==> src/rtl/circuito_decodificador_sequencial_pkg.sv <==
// Shared line/code definitions for the seven-line encoder/decoder pair.
// Keeping the mapping here means both ends agree on which bit is which line.
package circuito_decodificador_sequencial_pkg;

    localparam int NUM_LINES = 7;
    localparam int CODE_W    = 3;

    // FSM state encoding shared by the encoder/decoder blocks
    typedef logic [1:0] state_t;
    localparam state_t ST_IDLE = 2'd0;
    localparam state_t ST_HOLD = 2'd1;
    localparam state_t ST_GAP  = 2'd2;

    // Code n (1..7) maps to line bit n-1; code 0 selects no line.
    function automatic logic [NUM_LINES-1:0] onehot(input logic [CODE_W-1:0] code);
        logic [NUM_LINES-1:0] result;
        result = '0;
        for (int i = 0; i < NUM_LINES; i++) begin
            if (code == CODE_W'(i + 1)) begin
                result[i] = 1'b1;
            end
        end
        return result;
    endfunction

endpackage

==> src/rtl/circuito_decodificador_sequencial.sv <==
// Registered 3-to-7 decoder: restores one of seven lines (A..G) from a binary
// code, holds it for HOLD_CYCLES, then keeps all lines low for GAP_CYCLES.
//
// Handshake: a code transfers on a rising edge where code_valid_i and
// code_ready_o are both high. code_ready_o depends only on the state register
// (high in IDLE), never on code_valid_i. While busy, code_valid_i is ignored
// and the source is expected to hold its code until ready returns.
module circuito_decodificador_sequencial
    import circuito_decodificador_sequencial_pkg::*;
#(
    parameter int HOLD_CYCLES = 4,
    parameter int GAP_CYCLES  = 1
) (
    input  logic                 clk,
    input  logic                 rst_n,
    input  logic [CODE_W-1:0]    code_i,
    input  logic                 code_valid_i,
    output logic                 code_ready_o,
    output logic [NUM_LINES-1:0] line_o,
    output logic                 busy_o,
    output logic                 err_o
);

    // One counter serves both the hold and gap phases, so it is sized for the
    // longer of the two (and at least one bit).
    localparam int MAX_CNT = (HOLD_CYCLES > GAP_CYCLES)
                           ? ((HOLD_CYCLES > 2) ? HOLD_CYCLES : 2)
                           : ((GAP_CYCLES  > 2) ? GAP_CYCLES  : 2);
    localparam int CNT_W   = $clog2(MAX_CNT);

    localparam logic [CNT_W-1:0] HOLD_LOAD = CNT_W'(HOLD_CYCLES - 1);
    localparam logic [CNT_W-1:0] GAP_LOAD  = (GAP_CYCLES == 0) ? '0 : CNT_W'(GAP_CYCLES - 1);

    state_t           state;
    logic [CNT_W-1:0] cnt;

    // Ready and busy come straight from the state register: no input-to-output path.
    assign code_ready_o = (state == ST_IDLE);
    assign busy_o       = (state != ST_IDLE);

    // FSM, phase counter and registered outputs; reset clears everything at once.
    always_ff @(posedge clk or negedge rst_n) begin
        if (!rst_n) begin
            state  <= ST_IDLE;
            cnt    <= '0;
            line_o <= '0;
            err_o  <= 1'b0;
        end else begin
            err_o <= 1'b0;
            case (state)
                ST_IDLE: begin
                    if (code_valid_i) begin
                        if (code_i != '0) begin
                            line_o <= onehot(code_i);
                            cnt    <= HOLD_LOAD;
                            state  <= ST_HOLD;
                        end else begin
                            // Code 0 has no line: flag it and stay ready.
                            err_o <= 1'b1;
                        end
                    end
                end
                ST_HOLD: begin
                    if (cnt != '0) begin
                        cnt <= cnt - 1'b1;
                    end else begin
                        line_o <= '0;
                        if (GAP_CYCLES == 0) begin
                            state <= ST_IDLE;
                        end else begin
                            cnt   <= GAP_LOAD;
                            state <= ST_GAP;
                        end
                    end
                end
                ST_GAP: begin
                    if (cnt != '0) begin
                        cnt <= cnt - 1'b1;
                    end else begin
                        state <= ST_IDLE;
                    end
                end
                default: begin
                    state  <= ST_IDLE;
                    cnt    <= '0;
                    line_o <= '0;
                end
            endcase
        end
    end

endmodule

==> config.mk <==
export PLATFORM = asap7
export DESIGN_NAME = circuito_decodificador_sequencial
export DESIGN_NICKNAME = d
export VERILOG_FILES = /design/src/rtl/circuito_decodificador_sequencial_pkg.sv /design/src/rtl/circuito_decodificador_sequencial.sv
export SDC_FILE = /design/constraint.sdc
export NUM_CORES = 1
export LEC_CHECK = 0
export BUFFER_PORTS_ARGS = -buffer_cell BUFx2_ASAP7_75t_R
export CAP_MARGIN = 20
export CORE_MARGIN = 0.5
export CORE_UTILIZATION = 50
export CORNER = BC
export CTS_CLUSTER_SIZE = 24
export DETAILED_ROUTE_END_ITERATION = 10
export PLACE_DENSITY_LB_ADDON = 0.05
export REMOVE_ABC_BUFFERS = 1
export SYNTH_ARGS = -nofsm -noshare
export SYNTH_HDL_FRONTEND = slang
export SYNTH_SLANG_ARGS = --single-unit
==> constraint.sdc <==
# times in ps, capacitances in fF
create_clock -name clk -period 290 [get_ports clk]
set_clock_uncertainty 5 [all_clocks]
set_input_delay 72.5 -clock clk [delete_from_list [all_inputs] [get_ports clk]]
set_output_delay 72.5 -clock clk [all_outputs]
set_load 5 [all_outputs]
==> results.md, run 1 <==
- Status: finished, final reports clean
- Setup slack after placement: 96.1 ps
- WP data required: 213 ps
- Share of synthesized cell area in and, or, nand and nor gates: 0.150
- Area delta synth->final: 24.3%
- Crit. Startpoint: state[0]
- Area contributors post-synth: DFFASRHQNx1 49%, INVx1 7.1%, OA211x2 5.0%, AND3x1 4.7%, AO32x2 4.2%
- Synthesized area: 9.30 um2
- Pwr Density: 26000 nW/um2
- Post-layout min period: 228 ps
- Remaining global-route overflow: 0
- Unrepaired setup endpoints after global routing: false
- Design Power: 0.301 mW
- Crit path kind: reg -> out
- Comb pwr share: 0.539
- Clock-pin slew on the worst setup and hold paths: 15 ps
- Worst Reg2Reg Path Length in Cells: 3
- Sw frac: 0.443
- Reg2reg start: state[0]
- Die Span Y: 5.31 um
- Routed wire length: 147 um
- Clock Power Share: 0.108
- Synth Warn #: 1
- CP peak stage delay: 64 ps
- IO Port Bufs: 15
- Worst-path maximum fanout: 11
- Num CTS Buffers: 3
- Largest net degree at the start of global routing: 13
- Maximum vdd drop: 0.00551 V
- Normalized max-slew margin: 0.823
- Compound-Gate Fraction of Synth Area: 0.227
- R2R Setup Slk: 124 ps
- Xor-xnor portion of the synthesized cell area: 0
- Post-cts resize count: 0
- Final setup margin: 61.8 ps
- Worst R2R End: line_o[0]
- Max-cap viol count: 0
- Library cells used by synthesis: 22
- Reg power frac: 0.353
- Clock insertion delay at the later pin of the skew report: 29 ps
- CTS Sinks: 12
- Setup tns final: 0 ps
- Vias in the first global route: 644
- Min Hold Slack: 36.3 ps
- H-tree levels: 1
- Placer Congestion: 0.516
- Iter 0 DRT Violations: 4
- Avg Inst Size Synth: 0.148 um2
- Fin. max-slew vios: 0
- Min-delay src: cnt[1]
- Top-Level Pins: 16
- Most common cell after layout, fill and taps aside: BUFx2
- Yosys top cell area share: 0.489
- Endpoints failing hold: 0
- Max Clock Freq: 4380 MHz
- Ant diodes: 0
- Fraction of the mapped netlist area in adder cells: 0.0141
- Seq cells post-synth: 12
- Core region area: 17.3 um2
- Final Setup Violations: 0
- Hold Path End: cnt[1]
- Sw Pwr: 0.134 mW
- DR vias: 668
- Total Routing Usage GR: 0.0739
- Bufs on Longest Clock Path: 2
- Drt wl/cell: 1.23 um
- Post-Synthesis Cells: 63
- Slew @ Worst Pin: 56.6 ps
- Hold Crit Class: reg -> reg
- First-pass GRT wire length: 253 um
- Post-CTS Setup Repair Bufs: 0
- Drt via density: 5.57
- Final net count: 98
- DP HPWL: 122 um
- Startpoint types: flip-flop
- CTS tree: built
- Pre-Repair DR Iteration Count: 2
- Int Pwr: 0.168 mW
- Leak Pwr: 5.06 nW
- Post-route clock period utilization: 0.787
- CP Cell Sequence: AND2x4, INVx1, BUFx2
- Starting Density: 0.538
- Largest area contributor in the netlist: DFFASRHQNx1
- Clock root buffer: BUFx2
- WP buf/inv: 2
- Post-synthesis sequential area ratio: 0.489
- Most frequent cells in the layout: 18 x BUFx2, 15 x INVx1, 12 x DFFASRHQNx1, 12 x TIEHIx1, 5 x AND3x1
- Top delay family on crit path: flip-flops
- Die Area: 28.2 um2
- Hold depth: 1
- CP max-delay cell: DFFASRHQNx1
- Critical path capture point type: output pin
- Drt drc: 0
- Die Span X: 5.31 um
- Share of post-route cells with drive strength above 1: 0.378
- Standard-cell row count: 15
- Hold_buf cts: 0
- Largest family of logic cells by synthesized area: compound AO/OA/AOI/OAI gates
- ANT nets after route: 0
- CP arrival: 151 ps
==> layout make-up <==
cell class	instances	area [um2]
fillers	94	5.72
flip-flops and latches	12	4.55
multi-input cells	33	3.65
repair buffers	15	1.09
well taps	30	0.875
inverters	15	0.656
tie cells	12	0.525
clock buffers	3	0.219
==> power groups by stage <==
stage	clock (mW)	combinational [mW]	sequential [mW]
3_3_place_gp	0	0.161	0.107
6_report	0.0326	0.162	0.106
5_1_grt	0.0350	0.169	0.108
3_5_place_dp	0	0.162	0.108
2_1_floorplan	0	0.130	0.105
4_1_cts	0.0334	0.163	0.106
==> how the worst max path moves through the flow <==
stage | end | slack, ps | cells after the start
after detailed placement | busy_o | 96 | 3
after floorplan | busy_o | 103 | 2
after CTS | busy_o | 62 | 3
after global placement | busy_o | 98 | 3
final | busy_o | 62 | 3
after global routing | busy_o | 57 | 3
==> cell families (layout without fill, tap and decap cells) <==
logic type / after synthesis / after routing
flops: 12 / 12
fa+ha+maj: 1 / 1
other cells: 1 / 12
buf+inv: 17 / 33
simple gates: 15 / 15
compound gates: 17 / 17
==> sequential cells by signal (all words and copies together) (netlist names) <==
signal / flops
err_o: 1
line_o: 7
state: 2
cnt: 2
==> cells in the mapped netlist <==
cell type    instances
INVx1               15
DFFASRHQNx1         12
AND3x1               5
OA211x2              4
AO21x1               3
AO32x2               3
NAND2x1              3
AND2x2               2
AO32x1               2
NOR2x1               2
AND2x4               1
AND4x2               1
AO22x1               1
AO22x2               1
BUFx12f              1
BUFx6f               1
MAJx2                1
OA22x2               1
OA31x2               1
OAI21x1              1
OR2x2                1
TIEHIx1              1
==> layer usage <==
| metal | vias to the layer above | wire, um | global-route usage | part of all wire |
|---|---|---|---|---|
| M1 | 256 | - | - | - |
| M5 | 0 | 9 | 0.0490 | 0.061 |
| M4 | 14 | 12 | 0.0229 | 0.082 |
| M3 | 45 | 73 | 0.145 | 0.50 |
| M6 | 0 | 0 | 0 | 0 |
| M2 | 353 | 50 | 0.150 | 0.34 |
| M7 | - | 0 | 0 | 0 |
==> metrics by stage <==
stage / std cells / cell area [um2] / utilization
detailed placement: 117 / 11.3 / 0.657
floorplan: 72 / 9.37 / -
finish: 120 / 11.6 / 0.669
global route: 120 / 11.6 / 0.669
global placement: 117 / 11.3 / 0.657
CTS: 120 / 11.6 / 0.669
==> worst register-to-register path, stage delays in order (launching register included) <==
cell and delay [ps]:
DFFASRHQNx1 64, AND2x4 30, NAND2x1 26, AO32x2 27
Note: power is estimated with default switching activity, not from simulation.
==> run 2: changes to the inputs <==
--- a/config.mk
+++ b/config.mk
@@ -5,6 +5,7 @@
 export SDC_FILE = /design/constraint.sdc
 export NUM_CORES = 1
 export LEC_CHECK = 0
+export ABC_AREA = 1
 export BUFFER_PORTS_ARGS = -buffer_cell BUFx2_ASAP7_75t_R
 export CAP_MARGIN = 20
 export CORE_MARGIN = 0.5
==> constraint.sdc (replaced) <==
# times in ps, capacitances in fF
create_clock -name clk -period 220 [get_ports clk]
set_clock_uncertainty 5 [all_clocks]
set_input_delay 55 -clock clk [delete_from_list [all_inputs] [get_ports clk]]
set_output_delay 55 -clock clk [all_outputs]
set_load 5 [all_outputs]
==> run 2 against run 1 <==
  * Global-route usage fell by 0.18 points
  * Critical path depth shrank 1
  * Critical path type unchanged
  * Core utilization shrank 2.1 points
  * Power increased by 86%
  * Combinational power increased by 120%
  * Die area rose by 34%
==> results.md, run 2 <==
- Synth top cells by count: 16 x INVx1, 15 x NOR2x1, 12 x DFFASRHQNx1
- Iter 0 DRT Violations: 4 (unchanged)
- Crit. path cell count: 2 (-1)
- CP max-delay cell: DFFASRHQNx1
- Die Span Y: 6.14 um (+16%)
- First-pass GRT wire length: 320 um (+26%)
- Ant diodes: 0 (unchanged)
- DR vias: 831 (+24%)
- Final Setup Violations: 0 (unchanged)
- Die Area: 37.7 um2 (+34%)
- Main synth FF type: DFFASRHQNx1
- CP arrival: 147 ps (-4 ps)
- Fin cells: 162 (+35%)
- Starting Density: 0.536 (-0.00235)
- Post-layout min period: 207 ps
- M4 wire len: 10 um (-17%)
- Drt via density: 5.13 (-7.9%)
- Share of post-route cells with drive strength above 1: 0.302 (-0.0762)
- H-tree levels: 1 (unchanged)
- Register with the most flip-flops: line_o
- Post-cts resize count: 0 (unchanged)
- Bufs on Longest Clock Path: 2 (unchanged)
- Maximum vdd drop: 0.0126 V (+130%)
- Area contributors post-synth: DFFASRHQNx1 34%, NAND3x1 12%, NAND2x2 9.9%, NOR2x1 9.9%, OAI21x1 8.8%
- Synthesized area: 13.2 um2 (+42%)
- Die Span X: 6.14 um (+16%)
- Largest regs: line_o (7), cnt (2), state (2)
- Setup tns final: 0 ps (unchanged)
- Leak Pwr: 7.83 nW (+55%)
- Max Clock Freq: 4840 MHz
- Final setup margin: 13.2 ps (-48.6 ps)
- Remaining global-route overflow: 0 (unchanged)
- ANT nets after route: 0 (unchanged)
- Post-route clock period utilization: 0.940
- Top-Level Pins: 16 (unchanged)
- Startpoint types: flip-flop
- Reg2reg start: state[0]
- Standard-cell row count: 18 (+3)
- Cells after DPL: 158 (+35%)
- Worst R2R End: line_o[0]
- Synth async-reset ratio: 1.00 (unchanged)
- Clock-pin slew on the worst setup and hold paths: 17 ps (+2 ps)
- Endpoints failing hold: 0 (unchanged)
- Most frequent cells in the layout: 18 x BUFx2, 16 x INVx1, 15 x NOR2x1, 12 x DFFASRHQNx1, 12 x TIEHIx1
- R2R Setup Slk: 25 ps (-99 ps)
- Design Power: 0.560 mW (+86%)
- Normalized max-slew margin: 0.787 (-0.0357)
- DP HPWL: 154 um (+26%)
- Largest net degree at the start of global routing: 13 (unchanged)
- Hold_buf cts: 0 (unchanged)
- Top delay family on crit path: flip-flops
- Pre-Repair DR Iteration Count: 2 (unchanged)
- Post-synthesis sequential area ratio: 0.344 (-0.145)
- Max FFs per register: 7 (unchanged)
- Critical path capture point type: output pin
- Avg Inst Size Synth: 0.136 um2 (-7.7%)
- Most common cell after layout, fill and taps aside: BUFx2
- Status: finished, final reports clean
- Vias in the first global route: 770 (+20%)
- WP buf/inv: 1 (-1)
- WL M2: 80 um (+60%)
- WL M3: 85 um (+16%)
- Synth Warn #: 1 (unchanged)
- Setup slack after placement: 28.6 ps (-67.5 ps)
- Routed wire length: 186 um (+27%)
- Area delta synth->final: 20.8%
- Drt drc: 0 (unchanged)
- Top-count cell post-synth: INVx1
- CP Cell Sequence: NAND2x2, BUFx2
- Crit path kind: reg -> out
- Placer Congestion: 0.504 (-2.2%)
- Seq cells post-synth: 12 (unchanged)
- Fin. max-slew vios: 0 (unchanged)
- Drt wl/cell: 1.15 um (-6.3%)
- Yosys top cell area share: 0.344 (-0.145)
- Post-Synthesis Cells: 97 (+54%)
- Worst-path maximum fanout: 6 (-5)
- CP peak stage delay: 67 ps (+3 ps)
- Final net count: 133 (+36%)
- Core region area: 24.7 um2 (+43%)
- Total Routing Usage GR: 0.0721 (-0.00184)
- CTS tree: built
- Slew @ Worst Pin: 68.0 ps (+11.4 ps)
- Hold Crit Class: in -> async
- Max-cap viol count: 0 (unchanged)
- CTS Sinks: 12 (unchanged)
- Worst Reg2Reg Path Length in Cells: 7 (+4)
- Pwr Density: 35000 nW/um2 (+34%)
- Clock insertion delay at the later pin of the skew report: 31 ps (about the same)
- Library cells used by synthesis: 18 (-18%)
- Unrepaired setup endpoints after global routing: false
- Post-CTS Setup Repair Bufs: 0 (unchanged)
- Num CTS Buffers: 3 (unchanged)
- Clock root buffer: BUFx2
- Crit. Startpoint: state[0]
- WP data required: 160 ps (-52 ps)
- IO Port Bufs: 15 (unchanged)
- Largest area contributor in the netlist: DFFASRHQNx1
==> run 2: cell type report <==
type | instances | area, um2
timing repair buffer | 18 | 1.41
inverter | 18 | 0.875
clock buffer | 4 | 0.394
multi-input combinational | 62 | 7.17
sequential | 12 | 4.55
fill | 145 | 8.69
tie | 12 | 0.525
tap | 36 | 1.05
==> run 2: worst max-delay path by stage <==
stage | slack (ps) | end
6_report | 13 | busy_o
5_1_grt | 8 | busy_o
4_1_cts | 13 | busy_o
3_5_place_dp | 29 | line_o[0]
3_3_place_gp | 31 | line_o[0]
2_1_floorplan | 15 | line_o[0]
==> run 2: cell families (layout without fill, tap and decap cells) <==
| kind of cell | count (synthesis) | in the layout | synth area share |
|---|---|---|---|
| buffers and inverters | 22 | 40 | 0.110 |
| and+or+nand+nor | 45 | 45 | 0.397 |
| AOI/OAI and AO/OA | 17 | 17 | 0.146 |
| other | 1 | 12 | 0.00331 |
| DFF | 12 | 12 | 0.344 |
==> run 2: power breakdown <==
group          total [mW]  switching (mW)  internal (mW)
combinational       0.357           0.237          0.119
clock              0.0676          0.0290         0.0387
sequential          0.135          0.0320          0.103
==> run 2: worst reg2reg max path, delay by kind of cell, from the launching register on <==
| kind | cells | stage delay [ps] |
|---|---|---|
| AO/OA/AOI/OAI | 2 | 23 |
| buffers and inverters | 3 | 55 |
| flip-flops | 1 | 67 |
| AND/OR/NAND/NOR | 2 | 32 |
==> run 2: per-layer routing <==
metal	up-vias	GRT usage	share of wire
M3	26	0.132	0.46
M1	341	-	-
M5	0	0.0341	0.048
M7	-	0	0
M6	0	0	0
M2	450	0.173	0.43
M4	14	0.0189	0.054
==> run 2: per-stage QoR <==
| stage | hold WS, ps | util | area [um2] |
|---|---|---|---|
| finish | 19.8 | 0.648 | 16.0 |
| global route | 19.6 | 0.648 | 16.0 |
| CTS | 19.7 | 0.648 | 16.0 |
| detailed placement | 38.6 | 0.632 | 15.6 |
| global placement | 37.7 | 0.632 | 15.6 |
| floorplan | 33.1 | - | 13.1 |
==> run 3: changes to the inputs <==
--- a/config.mk
+++ b/config.mk
@@ -5,7 +5,6 @@
 export SDC_FILE = /design/constraint.sdc
 export NUM_CORES = 1
 export LEC_CHECK = 0
-export ABC_AREA = 1
 export BUFFER_PORTS_ARGS = -buffer_cell BUFx2_ASAP7_75t_R
 export CAP_MARGIN = 20
 export CORE_MARGIN = 0.5
@@ -15,6 +14,7 @@
 export DETAILED_ROUTE_END_ITERATION = 10
 export PLACE_DENSITY_LB_ADDON = 0.05
 export REMOVE_ABC_BUFFERS = 1
+export SKIP_LAST_GASP = 1
 export SYNTH_ARGS = -nofsm -noshare
 export SYNTH_HDL_FRONTEND = slang
 export SYNTH_SLANG_ARGS = --single-unit
==> run 3 against run 2 <==
  * Routed wire length fell by 23%
  * Clock-buffer cell count unchanged
  * Clock power fell by 2%
  * Critical path type unchanged
  * Critical endpoint unchanged
  * Largest cell class is now flip-flops and latches
  * Largest power group unchanged
  * Highest routed layer unchanged
==> results.md, run 3 (synthesized netlist as in run 1, its figures left out) <==
- Clock insertion delay at the later pin of the skew report: 30 ps (about the same)
- CTS Sinks: 12 (unchanged)
- Clock root buffer: BUFx2
- CP max-delay cell: DFFASRHQNx1
- Worst R2R End: line_o[0]
- Worst Reg2Reg Path Length in Cells: 3 (-4)
- Most frequent cells in the layout: 18 x BUFx2, 15 x INVx1, 12 x DFFASRHQNx1, 12 x TIEHIx1, 5 x AND3x1
- Placer Congestion: 0.498 (-1.2%)
- Largest regs: line_o (7), cnt (2), state (2)
- Die Area: 28.2 um2 (-25%)
- Register with the most flip-flops: line_o
- H-tree levels: 1 (unchanged)
- Fillers: 95 (-34%)
- Status: finished, final reports clean
- Placed cell areas: 11.4 um2 (-27%)
- CP peak stage delay: 58 ps (-9 ps)
- Die Span X: 5.31 um (-13%)
- ANT nets after route: 0 (unchanged)
- Max FFs per register: 7 (unchanged)
- Crit path kind: reg -> out
- Drt drc: 0 (unchanged)
- Share of post-route cells with drive strength above 1: 0.391 (+0.0897)
- Leak Pwr: 5.28 nW (-33%)
- CTS tree: built
- Total Routing Usage GR: 0.0710 (-0.00105)
- DR vias: 670 (-19%)
- Largest net degree at the start of global routing: 13 (unchanged)
- Area delta synth->final: 27.1%
- Normalized max-slew margin: 0.864 (+0.0767)
- WL M3: 72 um (-15%)
- Hold Crit Class: in -> async
- M4 wire len: 17 um (+70%)
- Fin. max-slew vios: 0 (unchanged)
- DP HPWL: 115 um (-25%)
- Post-route cell area: 11.8 um2 (-26%)
- Critical path capture point type: output pin
- R2R Setup Slk: 60 ps (+35 ps)
- Post-layout min period: 205 ps (-1.48 ps)
- Core region area: 17.3 um2 (-30%)
- Post-cts resize count: 0 (unchanged)
- Starting Density: 0.538 (+0.00235)
- Iter 0 DRT Violations: 1 (-3)
- Hold_buf cts: 0 (unchanged)
- Remaining global-route overflow: 0 (unchanged)
- Startpoint types: flip-flop
- Multi-input gate area: 3.65 um2 (-49%)
- First-pass GRT wire length: 252 um (-21%)
- Final net count: 99 (-26%)
- Slew @ Worst Pin: 43.5 ps (-24.5 ps)
- Drt wl/cell: 1.18 um (+2.8%)
- Pre-Repair DR Iteration Count: 2 (unchanged)
- Worst-path maximum fanout: 11 (+5)
- Setup tns final: 0 ps (unchanged)
- Setup slack after placement: 50.4 ps (+21.7 ps)
- Bufs on Longest Clock Path: 2 (unchanged)
- Endpoints failing hold: 0 (unchanged)
- Unrepaired setup endpoints after global routing: false
- Maximum vdd drop: 0.00765 V (-39%)
- Post-CTS Setup Repair Bufs: 0 (unchanged)
- Post-route clock period utilization: 0.933 (-0.00671)
- Design Power: 0.426 mW (-24%)
- Drt via density: 5.49 (+7.1%)
- Total area of sequential cells: 4.55 um2 (unchanged)
- CP arrival: 145 ps (about the same)
- Standard-cell row count: 15 (-3)
- Fin cells: 122 (-25%)
- WP data required: 160 ps (about the same)
- Die Span Y: 5.31 um (-13%)
- Vias in the first global route: 620 (-19%)
- Most common cell after layout, fill and taps aside: BUFx2
- Cells after DPL: 118 (-25%)
- Top-Level Pins: 16 (unchanged)
- Max Clock Freq: 4870 MHz (+0.72%)
- CP Cell Sequence: AND2x4, INVx1, BUFx2
- Num CTS Buffers: 3 (unchanged)
- Routed wire length: 144 um (-23%)
- Final Setup Violations: 0 (unchanged)
- IO Port Bufs: 15 (unchanged)
- WL M2: 48 um (-40%)
- Reg2reg start: state[1]
- Pwr Density: 36000 nW/um2 (+2.9%)
- Final setup margin: 14.7 ps (+1.48 ps)
- Clock-pin slew on the worst setup and hold paths: 17 ps (about the same)
- Ant diodes: 0 (unchanged)
- Max-cap viol count: 0 (unchanged)
run 3: final cells by class:
type	count	share of cell area
clock buffers	4	0.0333
repair buffers	16	0.0999
multi-input cells	33	0.308
inverters	15	0.0555
tie cells	12	0.0444
well taps	30	0.0740
flip-flops and latches	12	0.385
run 3: where the power goes:
group | internal [mW] | switching, mW | leakage [nW]
registers | 0.109 | 0.0236 | 1.28
logic | 0.0977 | 0.130 | 3.72
clock network | 0.0386 | 0.0275 | 0.283
run 3: worst max-delay path: cells and delay by family (launching register included):
kind	cells	cell delay, ps
simple gates	1	28
buf+inv	2	27
flops	1	58
run 3: worst max-delay path by stage:
stage / start / end / slack, ps / cells past startpoint
after floorplan: state[0] / busy_o / 50 / 2
after global placement: state[1] / busy_o / 52 / 3
after detailed placement: state[1] / busy_o / 50 / 3
after CTS: state[1] / busy_o / 16 / 3
after global routing: state[1] / busy_o / 11 / 3
final: state[1] / busy_o / 15 / 3
run 3: per-layer routing:
layer | vias up | global-route usage | share of wire
M6 | 0 | 0 | 0
M3 | 50 | 0.144 | 0.50
M1 | 259 | - | -
M4 | 14 | 0.0214 | 0.12
M7 | - | 0 | 0
M2 | 347 | 0.158 | 0.33
M5 | 0 | 0.0269 | 0.042
run 3: stage by stage:
step	hold slack, ps	util
floorplan	33.1	-
global placement	35.8	0.662
detailed placement	36.6	0.662
CTS	20.2	0.684
global route	20.1	0.684
finish	19.4	0.684
